### src/rtl/fm_tuning_word_gen.sv
// FM tuning word generator: carrier +/- (deviation * |sample|) >> (MW-1), with saturation.
// Iterative shift-add multiply, one sample bit per clock.
module fm_tuning_word_gen #(
  parameter int unsigned DW = 48,
  parameter int unsigned MW = 16
) (
  input  logic          Clock,
  input  logic          Reset,
  input  logic [DW-1:0] Carrier,
  input  logic [DW-1:0] Deviation,
  input  logic [MW-1:0] Mod_Sample,
  input  logic          Mod_Valid,
  input  logic          FM_EN,
  output logic [DW-1:0] FTW_Out,
  output logic          FTW_Valid,
  output logic          Busy,
  output logic          Overrun
);

  localparam int unsigned AW = DW + MW;
  localparam int unsigned CW = $clog2(MW);

  localparam logic [1:0] IDLE = 2'd0;
  localparam logic [1:0] MUL  = 2'd1;
  localparam logic [1:0] ADD  = 2'd2;

  logic [1:0]    state;
  logic [DW-1:0] carrier;
  logic [DW-1:0] deviation;
  logic [MW-1:0] magnitude;
  logic          sign;
  logic [AW-1:0] acc;
  logic [CW-1:0] cnt;

  logic [MW-1:0] sample_mag;
  logic [AW-1:0] partial;
  logic [DW:0]   scaled;
  logic [DW+1:0] sum;
  logic          borrow;
  logic [DW-1:0] ftw_next;

  // Two's complement negate; the most negative sample maps to 2^(MW-1) exactly.
  assign sample_mag = Mod_Sample[MW-1] ? (~Mod_Sample + MW'(1)) : Mod_Sample;
  assign partial    = {{MW{1'b0}}, deviation} << cnt;
  assign scaled     = acc[AW-1:MW-1];
  assign sum        = {1'b0, {1'b0, carrier}} + {1'b0, scaled};
  assign borrow     = scaled > {1'b0, carrier};
  assign Busy       = (state != IDLE);

  always_comb begin
    ftw_next = '0;
    if (sign) begin
      ftw_next = borrow ? '0 : (carrier - scaled[DW-1:0]);
    end else begin
      ftw_next = (sum[DW+1:DW] != 2'b00) ? '1 : sum[DW-1:0];
    end
  end

  always_ff @(posedge Clock) begin
    if (!Reset) begin
      state     <= IDLE;
      carrier   <= '0;
      deviation <= '0;
      magnitude <= '0;
      sign      <= 1'b0;
      acc       <= '0;
      cnt       <= '0;
      FTW_Out   <= '0;
      FTW_Valid <= 1'b0;
      Overrun   <= 1'b0;
    end else begin
      FTW_Valid <= 1'b0;
      if (Mod_Valid && (state != IDLE)) begin
        Overrun <= 1'b1;
      end
      case (state)
        IDLE: begin
          if (Mod_Valid) begin
            carrier   <= Carrier;
            deviation <= Deviation;
            magnitude <= sample_mag;
            sign      <= Mod_Sample[MW-1];
            acc       <= '0;
            cnt       <= '0;
            // Bypass skips MUL; the zero accumulator makes the result equal Carrier.
            state     <= FM_EN ? MUL : ADD;
          end
        end
        MUL: begin
          if (magnitude[cnt]) begin
            acc <= acc + partial;
          end
          cnt <= cnt + CW'(1);
          if (cnt == CW'(MW - 1)) begin
            state <= ADD;
          end
        end
        ADD: begin
          FTW_Out   <= ftw_next;
          FTW_Valid <= 1'b1;
          state     <= IDLE;
        end
        default: state <= IDLE;
      endcase
    end
  end

endmodule

### config.mk
export PLATFORM = asap7
export DESIGN_NAME = fm_tuning_word_gen
export DESIGN_NICKNAME = d
export VERILOG_FILES = /design/src/rtl/fm_tuning_word_gen.sv
export SDC_FILE = /design/constraint.sdc
export NUM_CORES = 1
export LEC_CHECK = 0
export BUFFER_PORTS_ARGS = -buffer_cell BUFx2_ASAP7_75t_R
export CAP_MARGIN = 20
export CELL_PAD_IN_SITES_DETAIL_PLACEMENT = 1
export CELL_PAD_IN_SITES_GLOBAL_PLACEMENT = 2
export CORE_MARGIN = 2.5
export CORE_UTILIZATION = 41
export CORNER = TC
export CTS_CLUSTER_SIZE = 12
export DETAILED_ROUTE_END_ITERATION = 6
export GPL_ROUTABILITY_DRIVEN = 0
export PLACE_DENSITY = 0.88
export SYNTH_ARGS = -nofsm -noshare
export SYNTH_HDL_FRONTEND = slang
export SYNTH_SLANG_ARGS = --single-unit
### constraint.sdc
# times in ps, capacitances in fF
create_clock -name Clock -period 640 [get_ports Clock]
set_input_delay 96 -clock Clock [delete_from_list [all_inputs] [get_ports Clock]]
set_output_delay 96 -clock Clock [all_outputs]
set_load 1 [all_outputs]
# Yosys cells after proc, flatten, opt, wreduce, memory -nomap -nowiden
# Cells that the tools add are included.
totals:
  regBits: 233
  input_bits: 116
classes:
  addsub: 5
  magnitude_cmp: 2
  n_eq_ne: 6
  shift: 1
  mux: 16
  bitwise: 1
  n_reduce_logical: 9
ops:
  columns: ["operator", "count"]
  rows:
  - ["$mux W48", 3]
  - ["$mux W64", 2]
  - ["$pmux W64 S2", 1]
  - ["$add A64 B64 Y64", 1]
  - ["$shl A48 B4 Y64", 1]
  - ["$add A48 B49 Y50", 1]
  - ["$gt A49 B48 Y1", 1]
  - ["$sub A48 B48 Y48", 1]
  - ["$add A16 B1 Y16 const B", 1]
  - ["$mux W16", 1]
  - ["$not A16 Y16", 1]
  - ["$pmux W4 S2", 1]
  - ["$mux W2", 3]
  - ["$ne A2 B2 Y1 const B", 3]
  - ["$reduce_and A2 Y1", 3]
  - ["$reduce_bool A2 Y1", 3]
  - ["$lt A4 B5 Y1 const B", 1]
  - ["$add A4 B1 Y4 const B", 1]
  - ["$bmux W1 S4", 1]
  - ["$eq A4 B4 Y1 const B", 1]
  - ["$mux W4", 1]
  - ["$pmux W2 S2", 1]
  - ["$reduce_and A3 Y1", 1]
  - ["$eq A2 B1 Y1 const B", 1]
  - ["other kinds (4)", 5]

# Depth between registers and ports, before layout
# Gate-level depths: netlist (run 1).
depth:
  depth_word: 4
  depth_mapped: 17
  ltp_nobuf: 16

# Worst setup path before layout (run 1)
# No wires, ideal clock.
synth_timing:
  kind: "reg2reg"
  start: "register acc[16]"
  end: "register FTW_Out[36]"
  setup_ps: 6.8
  arrival_time_ps: 590.0
  required_ps: 633.2
  slack_ps: 43.2
  stages_incl_launch_ff: 17
  path_buffers: 1
  synth_period_minus_slack_ps: 596.8
  cell_sequence: "DFFHQNx1 -> BUFx2 -> INVx1 -> FAx1 -> OR2x2 -> AO221x1 -> OA211x2 -> OA211x2 -> AO21x1 -> AO221x1 -> AO211x2 -> AO221x1 -> AO221x1 -> XOR2x2 -> AO22x1 -> OR3x1 -> OA211x2"
synth_via:
  elab_chain_cells: 4
  word_cells_on_any_way: 7
  classes_between: "2 x add/sub; 1 x order compare; 3 x mux; 1 x reduce/logical"
synth_rtl:
  columns: ["item", "line_no", "source"]
  rows:
  - ["from (decl)", "32", "logic [AW-1:0] acc;"]
  - ["from (signal assigned)", "91", "acc <= acc + partial;"]
  - ["$add A48 B49 Y50", "46", "assign sum = {1'b0, {1'b0, carrier}} + {1'b0, scaled};"]
  - ["$reduce_bool A2 Y1", "55", "ftw_next = (sum[DW+1:DW] != 2'b00) ? '1 : sum[DW-1:0];"]
  - ["$mux W48", "55", null]
  - ["$mux W48 *", "52", "if (sign) begin"]
  - ["to (signal assigned)", "99", "FTW_Out <= ftw_next;"]
  - ["to (decl)", "14", "output logic [DW-1:0] FTW_Out,"]
# Mark *: on every way between the ends. The rest lies on a longest branch, timed or not.
# A chain may end at the register's enable or synchronous reset.

# Worst setup path after layout (run 1)
layout_timing:
  start: "register cnt[1]"
  end: "register acc[59]"
layout_via:
  elab_chain_cells: 4
  word_cells_on_any_way: 8
  classes_between: "1 x add/sub; 1 x eq/ne; 1 x shift; 4 x mux; 1 x reduce/logical"
layout_rtl:
  columns: ["item", "line_no", "source"]
  rows:
  - ["from (decl)", "33", "logic [CW-1:0] cnt;"]
  - ["from (signal assigned)", "93", "cnt <= cnt + CW'(1);"]
  - ["$shl A48 B4 Y64 / $bmux W1 S4 (equally long branches)", "44, 90", null]
  - ["$add A64 B64 Y64 / $mux W1 (equally long branches)", "91, 90", null]
  - ["$mux W64 / $ne A2 B2 Y1 (equally long branches)", null, null]
  - ["$pmux W64 S2 / $reduce_and A3 Y1 (equally long branches)", null, null]
# Several ways; a longest one is shown, not always the timed one. The select of a mux whose other input is x is not followed.

==> impl_metrics.py, run 1 <==
metrics = {
    "run_status": {
        "status": "complete, no violations",
    },
    "synth": {
        "yosysUniqueCellTypes": 50,
        "ys_warn_count": 1,
        "postSynthCellCount": 3668,
        "yosysSeqAreaShare_pct": 16.27,
        "synth-seq-cells": 233,
        "synthFlopType": "DFFHQNx1",
        "synth_top_area_share_pct": 16.27,
        "synth_nets": 3786,
        "async_reset_ff_share_pct": 0,
        "synth_area_leaders": "DFFHQNx1 16%, OA211x2 8.2%, AO21x1 5.8%",
        "syn_avg_cell_area_um2": 0.1139,
        "synth.cell_area_um2": 417.6,
        "yosys.area.top_type": "DFFHQNx1",
        "netlist_top_cells_count": "292 x OA211x2, 275 x AO21x1, 268 x OR3x1",
        "yosysMostFrequentCell": "OA211x2",
    },
    "floorplanning": {
        "num_rows": 117,
        "core_area_um2": 1006,
        "fp.dieW_um": 36.92,
        "die-area_um2": 1363,
        "die_h_um": 36.92,
        "initial_core_util_pct": 41.50,
        "pin_count": 167,
    },
    "sta": {
        "finalClockSkew_ps": 11.86,
        "max_slew_margin_pct": 29.92,
        "hold_slack_ps": 27.05,
        "drv_slew": 0,
        "clock.fmax_mhz": 1582,
        "period_needed_ps": 632.2,
        "hold_viol_final": 0,
        "setup_tns_ps": 0,
        "setup_violations": 0,
        "fin_ws_ps": 7.797,
        "rsz0062_at_grt": "false",
        "worst_pin_slew_ps": 224.3,
        "period_share_pct": 98.78,
    },
    "routing": {
        "viasPerCell": 9.055,
        "wl_m4_mm": 1.514,
        "m2_length_mm": 5.361,
        "vias": 36150,
        "wl_per_cell_um": 3.191,
        "wl_mm": 12.74,
        "drtIter0Drc": 1092,
        "ant_nets": 0,
        "drtPass1Iterations": 6,
        "drc": 0,
        "wl_m3_mm": 5.621,
    },
    "layout": {
        "syn2layout_area_growth_pct": 4.238,
        "drive_above_1_share_pct": 42.90,
        "antenna_cells": 0,
        "final_nets": 3810,
    },
    "clock_network": {
        "clk_path_buf_depth": 3,
        "cts_made_buffers": 23,
        "postCtsHoldBufs": 0,
        "root_buffer": "BUFx8",
        "clkLatencyLatePin_ps": 100,
        "cts_tree": "built",
        "cts.sinks": 233,
        "clk_pin_slew_worst_paths_ps": 13,
        "htreeDepth": 1,
    },
    "setup_path": {
        "end_kind": "register",
        "cp.arrival_ps": 714,
        "worstPathCellList": "BUFx10 -> NAND2x1 -> OA211x2 -> OR3x1 -> AND3x1 -> OR3x1 -> NAND2x1 -> AND3x1 -> AND4x1 -> AO221x1 -> AO31x2 -> AO211x2 -> AND4x1 -> AO211x2",
        "crit_buf_inv": 1,
        "slowest_stage": "DFFHQNx3",
        "criticalPathCategory": "register to register",
        "critPathLaunchType": "register",
        "cp_top_family": "simple AND/OR/NAND/NOR gates",
        "critPathMaxStageDelay_ps": 75,
        "worst-path-max-fanout": 75,
        "critical_path_required_ps": 722,
    },
    "run": {
        "drv_cap": 0,
    },
    "placed_design": {
        "dpl.hpwl_mm": 10.24,
        "place_ws_ps": 18.99,
        "portBuffers": 166,
    },
    "worst_hold_path": {
        "min_path_type": "primary input to register",
    },
    "power_and_ir_drop": {
        "powerDensity_nw_per_um2": 3751,
        "p_int_uw": 1063,
        "combPwrFrac_pct": 42.7,
        "clkPwrFrac_pct": 25.9,
        "p_seq_share_pct": 31.4,
        "p_leak_uw": 0.4310,
        "power_switching_uw": 569.4,
        "switching_share_pct": 34.87,
        "ir_worst_vdd_mv": 2.483,
    },
    "grt": {
        "grt_pass1_wl_mm": 18.47,
        "grt_pass1_vias": 31280,
        "track_usage_pct": 10.65,
        "grt_max_degree": 93,
        "grt-ovfl-total": 0,
    },
}
[logic make-up after synthesis]
kind of cell    after synthesis  synth area share [%]
simple gates               1389                 31.13
compound gates             1157                 32.04
buf+inv                     532                 7.799
flops                       233                 16.27
xor+xnor                    216                 8.302
fa+ha+maj                   141                 4.465
[cells in the final DEF, fill, tap and decap left out, drive strengths merged]
cell    instances
AND2          234
AND3          175
AND4           95
AND5           30
AO21          278
AO211           9
AO22           57
AO221          41
AO222           1
AO31           22
AO32           34
AO33            6
AOI21          62
AOI211         23
AOI22          21
AOI221         11
BUF           296
DFFHQN        233
FA              2
INV           267
MAJ           139
NAND2         234
NAND3          26
NOR2           82
NOR3           36
OA21          211
OA211         292
OA22            1
OA222           1
OA31            9
OAI21          72
OAI22           6
OR2           128
OR3           273
OR4            70
OR5             6
XNOR2         135
XOR2           81
[power groups by stage]
stage	clock [µW]	combinational, µW	sequential [µW]
floorplan	0	601	513
global placement	0	687	524
detailed placement	0	692	524
CTS	429	693	513
global route	445	725	515
finish	423	697	513
[what timing repair did]
item / CTS / global route
gates resized for setup: 0 / 4
setup buffers: 0 / 5
setup endpoints to repair: 0 / 5
[registers in the layout, summed over array words and instances, names as in the netlist]
| name | flops |
|---|---|
| FTW_Out | 48 |
| carrier | 48 |
| magnitude | 16 |
| deviation | 48 |
| Overrun | 1 |
| sign | 1 |
| cnt | 4 |
| acc | 64 |
| FTW_Valid | 1 |
| state | 2 |
[cell type report]
class | instances | area, µm²
Clock buffer | 30 | 7.450
Clock inverter | 2 | 0.2624
Fill cell | 6776 | 571.1
Inverter | 265 | 11.69
Multi-Input combinational cell | 2903 | 317.1
Sequential cell | 233 | 68.02
Tap cell | 293 | 8.544
Timing Repair Buffer | 266 | 22.25
[path summary, 6_finish.rpt]
check | slack, ps | endpoint | startpoint | cells after the start
min | 27 | state[1] | FM_EN | 3
max | 8 | acc[59] | cnt[1] | 14
min reg2reg | 62 | FTW_Out[47] | FTW_Out[47] | 1
max reg2reg | 8 | acc[59] | cnt[1] | 14
[per-layer routing]
metal / part of all wire [%] / track usage (%)
M7: 0.071 / 0.06919
M6: 0.016 / 0
M5: 1.8 / 1.260
M4: 12 / 2.765
M3: 44 / 19.86
M2: 42 / 27.80
[stage by stage]
stage	instance area, µm²	utilization (%)	std cells	power (µW)
floorplan	417.6	-	3668	1114
global placement	427.1	42.44	3955	1211
detailed placement	427.1	42.44	3955	1216
CTS	434.8	43.21	3987	1635
global route	435.3	43.26	3992	1685
finish	435.3	43.26	3992	1633
[worst reg2reg max path: stages, from the launching register on]
cell and delay [ps]:
DFFHQNx3 75, BUFx10 42, NAND2x1 60, OA211x2 46, OR3x1 46, AND3x1 39
OR3x1 43, NAND2x1 25, AND3x1 41, AND4x1 49, AO221x1 36, AO31x2 29
AO211x2 31, AND4x1 33, AO211x2 25
Note: power is estimated with default switching activity, not from simulation.
==> run 2: changes to the inputs <==
Settings changed: ABC_AREA from default to 1, BUFFER_PORTS_ARGS -buffer_cell BUFx2_ASAP7_75t_R to default, CORE_MARGIN 2.5 to default, DONT_BUFFER_PORTS from default to 1.
==> impl_metrics.py, run 2 <==
metrics = {
    "run_status": {
        "status": "finished with violations",
        "violations": "negative setup slack",
    },
    "layout": {
        "stdcell_area_um2": 575.0,
        "final_common_cell": "AOI21x1",
        "drive_above_1_share_pct": 17.37,
        "syn2layout_area_growth_pct": 1.833,
        "largest_register": "acc",
        "largest_register_ffs": 64,
        "antenna_cells": 0,
        "layout_common_cells": "981 x AOI21x1, 837 x OAI21x1, 624 x INVx1, 589 x NOR2x1, 570 x NAND2x1",
        "final_nets": 5393,
    },
    "synth": {
        "synth_compound_area_share_pct": 49.73,
        "yosysSeqAreaShare_pct": 12.03,
        "synthAdderAreaFrac_pct": 0.09554,
        "yosys.area.top_type": "AOI21x1",
        "ys_warn_count": 1,
        "synth-seq-cells": 233,
        "synthFlopType": "DFFHQNx1",
        "async_reset_ff_share_pct": 0,
        "postSynthCellCount": 5334,
        "yosysUniqueCellTypes": 45,
        "syn_avg_cell_area_um2": 0.1059,
        "synth_nets": 5452,
        "netlist_top_cells_count": "981 x AOI21x1, 837 x OAI21x1, 628 x INVx1",
        "synth_area_leaders": "AOI21x1 20%, OAI21x1 17%, DFFHQNx1 12%",
        "synthSimpleGateAreaFrac_pct": 25.22,
        "synth_top_area_share_pct": 20.27,
        "synth_xor_xnor_area_share_pct": 2.755,
        "yosysMostFrequentCell": "AOI21x1",
        "synth_comb_area_leader": "compound AO/OA/AOI/OAI gates",
        "synth.cell_area_um2": 564.6,
    },
    "clock_network": {
        "cts_made_buffers": 23,
        "clk_pin_slew_worst_paths_ps": 15,
        "htreeDepth": 1,
        "cts.sinks": 233,
        "clk_path_buf_depth": 3,
        "clkLatencyLatePin_ps": 107,
        "cts_tree": "built",
        "root_buffer": "BUFx8",
    },
    "routing": {
        "m2_length_mm": 7.279,
        "wl_mm": 18.13,
        "ant_nets": 0,
        "wl_m3_mm": 8.372,
        "viasPerCell": 8.459,
        "drtPass1Iterations": 5,
        "drc": 0,
        "vias": 47670,
        "wl_per_cell_um": 3.218,
        "drtIter0Drc": 768,
        "wl_m4_mm": 2.122,
    },
    "sta": {
        "finalClockSkew_ps": 16.28,
        "worst_pin_slew_ps": 284.3,
        "fin_ws_ps": -21.69,
        "hold_viol_final": 0,
        "rsz0062_at_grt": "false",
        "max_slew_margin_pct": 11.17,
        "clock.fmax_mhz": 1511,
        "drv_slew": 0,
        "period_share_pct": 103.4,
        "setup_violations": 21,
        "period_needed_ps": 661.7,
    },
    "floorplanning": {
        "core_area_um2": 1370,
        "die_h_um": 39.11,
        "initial_core_util_pct": 41.21,
        "fp.dieW_um": 39.11,
        "pin_count": 167,
        "die-area_um2": 1530,
        "num_rows": 137,
    },
    "power_and_ir_drop": {
        "ir_worst_vdd_mv": 2.908,
        "powerDensity_nw_per_um2": 3525,
        "p_leak_uw": 0.5226,
    },
    "setup_path": {
        "cp.arrival_ps": 747,
        "worst-path-max-fanout": 78,
        "end_kind": "register",
        "critPathLaunchType": "register",
        "critical_path_required_ps": 726,
        "criticalPathCategory": "register to register",
    },
    "worst_hold_path": {
        "min_path_type": "primary input to register",
    },
    "placed_design": {
        "place_ws_ps": 23.77,
        "portBuffers": 0,
        "dpl.hpwl_mm": 15.56,
        "placed_area_um2": 556.9,
    },
    "grt": {
        "track_usage_pct": 13.93,
        "grt_pass1_wl_mm": 26.27,
        "grt_pass1_vias": 42540,
        "grt_max_degree": 111,
        "grt-ovfl-total": 0,
    },
    "run": {
        "drv_cap": 0,
    },
}
run 2: cell count changes after synthesis, sizes merged, moves of 127 or more:
| cell | change |
|---|---|
| OR3 | -243 |
| INV | +380 |
| AOI21 | +919 |
| OA211 | -278 |
| NAND2 | +355 |
| XNOR2 | -127 |
| MAJ | -138 |
| OAI21 | +765 |
| NOR2 | +536 |
| AND3 | -131 |
run 2: worst max-delay path, cell delays in order (launching register included):
cell and delay, ps:
DFFHQNx3 80, BUFx24 39, NAND2x1 72, INVx1 29, OAI21x1 24, AOI21x1 20
OAI21x1 28, AOI21x1 17, NOR2x1 30, NAND2x1 28, NOR2x1 28, NAND2x1 20
NOR2x1 16, OAI21x1 23, NAND2x1 35, AND2x2 33, OAI21x1 14, NAND2x1 19
AOI21x1 11
run 2: metal layers:
metal	part of all wire (%)	up-vias	GRT usage (%)
M1	-	17710	-
M2	40	26820	34.88
M3	46	2894	26.87
M4	12	227	4.394
M5	1.9	10	1.623
M6	0.044	2	0
M7	0.044	-	0.05796
run 2: path summary, 6_finish.rpt:
path                                     from       endpoint  slack, ps  cells after the start
worst max-delay path                   cnt[0]        acc[46]        -22                     18
worst min-delay path                    Reset         acc[3]          9                      1
worst max register to register         cnt[0]        acc[46]        -22                     18
worst min register to register  magnitude[15]  magnitude[15]         66                      2
run 2: area by class of cell:
class	instances	area, µm²
well taps	343	10.00
flip-flops and latches	233	68.07
repair buffers	200	19.62
multi-input cells	4172	439.4
fillers	9450	795.3
clock buffers	41	8.471
inverters	645	28.94
clock inverters	1	0.4374
run 2: report_power, final:
group | total, µW | internal, µW | switching [µW]
Combinational | 1040 | 382 | 655
Clock | 463 | 268 | 195
Sequential | 527 | 482 | 45.0
Total | 2030 | 1130 | 895
run 2: cells by family (layout without fill, tap and decap cells):
family          count (synthesis)  in the layout
compound gates               2521           2521
buf+inv                       929            887
flops                         233            233
fa+ha+maj                       3              3
xor+xnor                       97             97
simple gates                 1551           1551
run 2: repair_timing:
action	in CTS	in global routing
endpoints found under the hold margin	109	2
setup buffers	0	1
resized for setup	0	2
setup endpoints to repair	0	46
hold buffers	108	2
run 2: metrics by stage:
step	power [µW]	instances	TNS (ps)	hold slack, ps	util [%]
after global routing	2092	5635	0	0.4651	41.96
final	2027	5635	-143.0	9.276	41.96
after floorplan	1438	5334	0	62.57	-
after detailed placement	1547	5480	0	65.94	40.64
after CTS	2018	5630	0	0.2055	41.87
after global placement	1536	5480	0	65.01	40.64
==> run 3: changes to the inputs <==
Settings changed: BUFFER_PORTS_ARGS from default to -buffer_cell BUFx2_ASAP7_75t_R, CORE_UTILIZATION 41 to 40, DONT_BUFFER_PORTS 1 to default.
==> impl_metrics.py, run 3 (synthesis results as in run 2) <==
metrics = {
    "clock_network": {
        "htreeDepth": 1,
        "clk_pin_slew_worst_paths_ps": 15,
        "root_buffer": "BUFx8",
        "postCtsHoldBufs": 0,
        "cts_tree": "built",
        "clk_path_buf_depth": 3,
        "cts.sinks": 233,
        "cts_made_buffers": 23,
        "clkLatencyLatePin_ps": 104,
    },
    "sta": {
        "rsz0062_at_grt": "false",
        "max_slew_margin_pct": 20.57,
        "setup_tns_ps": 0,
        "worst_pin_slew_ps": 254.2,
        "hold_viol_final": 0,
        "fin_ws_ps": 23.05,
        "finalClockSkew_ps": 12.15,
        "period_share_pct": 96.40,
        "clock.fmax_mhz": 1621,
        "drv_slew": 0,
        "setup_violations": 0,
        "period_needed_ps": 616.9,
    },
    "routing": {
        "drtPass1Iterations": 5,
        "m2_length_mm": 7.376,
        "ant_nets": 0,
        "vias": 47680,
        "wl_per_cell_um": 3.193,
        "highest_layer": "M6",
        "drtIter0Drc": 753,
        "wl_mm": 18.23,
        "viasPerCell": 8.350,
        "wl_m3_mm": 8.387,
        "drc": 0,
        "wl_m4_mm": 2.121,
    },
    "power_and_ir_drop": {
        "combPwrFrac_pct": 51.4,
        "switching_share_pct": 44.11,
        "ir_worst_vdd_mv": 3.267,
        "power_switching_uw": 900.9,
        "clkPwrFrac_pct": 22.8,
        "powerDensity_nw_per_um2": 3521,
        "p_leak_uw": 0.5300,
        "p_int_uw": 1141,
        "p_seq_share_pct": 25.8,
    },
    "grt": {
        "grt_pass1_vias": 42620,
        "track_usage_pct": 13.54,
        "grt-ovfl-total": 0,
        "grt_pass1_wl_mm": 26.11,
        "grt_max_degree": 69,
    },
    "layout": {
        "layout_common_cells": "981 x AOI21x1, 837 x OAI21x1, 624 x INVx1, 584 x NOR2x1, 568 x NAND2x1",
        "largest_register": "acc",
        "n_fill_cell": 9654,
        "final_common_cell": "AOI21x1",
        "seq_area_um2": 68.07,
        "final_nets": 5466,
        "multi_input_area_um2": 439.8,
        "syn2layout_area_growth_pct": 2.737,
        "antenna_cells": 0,
        "drive_above_1_share_pct": 18.61,
        "largest_register_ffs": 64,
    },
    "floorplanning": {
        "die_h_um": 39.57,
        "num_rows": 138,
        "pin_count": 167,
        "die-area_um2": 1566,
        "core_area_um2": 1398,
        "fp.dieW_um": 39.57,
        "initial_core_util_pct": 40.38,
    },
    "setup_path": {
        "end_kind": "register",
        "cp_top_family": "simple AND/OR/NAND/NOR gates",
        "worst-path-max-fanout": 47,
        "crit_buf_inv": 3,
        "critical_path_required_ps": 717,
        "worstPathCellList": "BUFx4f -> BUFx8 -> NAND2x1 -> INVx1 -> OAI21x1 -> AOI21x1 -> OAI21x1 -> AOI21x1 -> NOR2x1 -> NAND2x1 -> NOR2x1 -> NAND2x1 -> NOR2x1 -> NAND2x1 -> AOI21x1 -> NOR2x1 -> AOI21x1 -> NAND2x1 -> AOI21x1",
        "critPathLaunchType": "register",
        "cp.arrival_ps": 694,
        "slowest_stage": "DFFHQNx3",
        "criticalPathCategory": "register to register",
        "critPathMaxStageDelay_ps": 82,
    },
    "worst_hold_path": {
        "min_path_type": "primary input to register",
    },
    "placed_design": {
        "portBuffers": 166,
        "place_ws_ps": 15.02,
        "dpl.hpwl_mm": 15.75,
    },
    "run": {
        "drv_cap": 0,
    },
    "run_status": {
        "status": "complete, no violations",
    },
}
==> run 3: timing repair <==
action	4_1_cts	5_1_grt
setup endpoints to repair	0	19
gates resized for setup	0	14
setup buffers	0	4
endpoints found under the hold margin	0	0
==> run 3: final timing paths <==
kind / endpoint / startpoint / slack [ps] / cells after the start
worst max-delay path: acc[62] / cnt[0] / 23 / 19
worst min-delay path: deviation[25] / Deviation[25] / 16 / 2
worst max register to register: acc[62] / cnt[0] / 23 / 19
worst min register to register: magnitude[9] / magnitude[9] / 66 / 2
==> run 3: power by group through the flow <==
stage / registers (µW) / clock network [µW] / logic, µW
after floorplan: 523 / 0 / 915
after global placement: 539 / 0 / 1030
after detailed placement: 540 / 0 / 1040
after CTS: 528 / 473 / 1040
after global routing: 529 / 489 / 1090
final: 528 / 466 / 1050
==> run 3: per-layer routing <==
metal	vias to the layer above	GRT usage, %
M7	-	0
M6	0	0
M5	4	1.572
M4	203	4.094
M3	2813	26.07
M2	26810	34.19
M1	17850	-
==> run 3: worst reg2reg max path: stages (launching register included) <==
cell,delay (ps)
DFFHQNx3,82
BUFx4f,34
BUFx8,49
NAND2x1,62
INVx1,22
OAI21x1,21
AOI21x1,18
OAI21x1,21
AOI21x1,23
NOR2x1,41
NAND2x1,35
NOR2x1,26
NAND2x1,22
NOR2x1,29
NAND2x1,17
AOI21x1,29
NOR2x1,20
AOI21x1,15
NAND2x1,12
AOI21x1,13
==> run 3: layout make-up <==
| class | count | area share [%] |
|---|---|---|
| inverter | 645 | 4.989 |
| multi-input combinational | 4172 | 75.82 |
| clock buffer | 40 | 1.473 |
| sequential | 233 | 11.74 |
| tap | 346 | 1.739 |
| clock inverter | 1 | 0.07540 |
| timing repair inverter | 1 | 0.02011 |
| timing repair buffer | 272 | 4.145 |
==> run 3: metrics by stage <==
stage / instance area [µm²] / hold slack (ps) / total power [µW] / std cells / util (%)
finish: 580.1 / 15.84 / 2043 / 5710 / 41.48
global placement: 570.0 / 66.06 / 1566 / 5664 / 40.76
CTS: 578.9 / 3.381 / 2038 / 5705 / 41.40
detailed placement: 570.0 / 66.07 / 1576 / 5664 / 40.76
floorplan: 564.6 / 62.57 / 1438 / 5334 / -
global route: 580.1 / 8.353 / 2110 / 5710 / 41.48
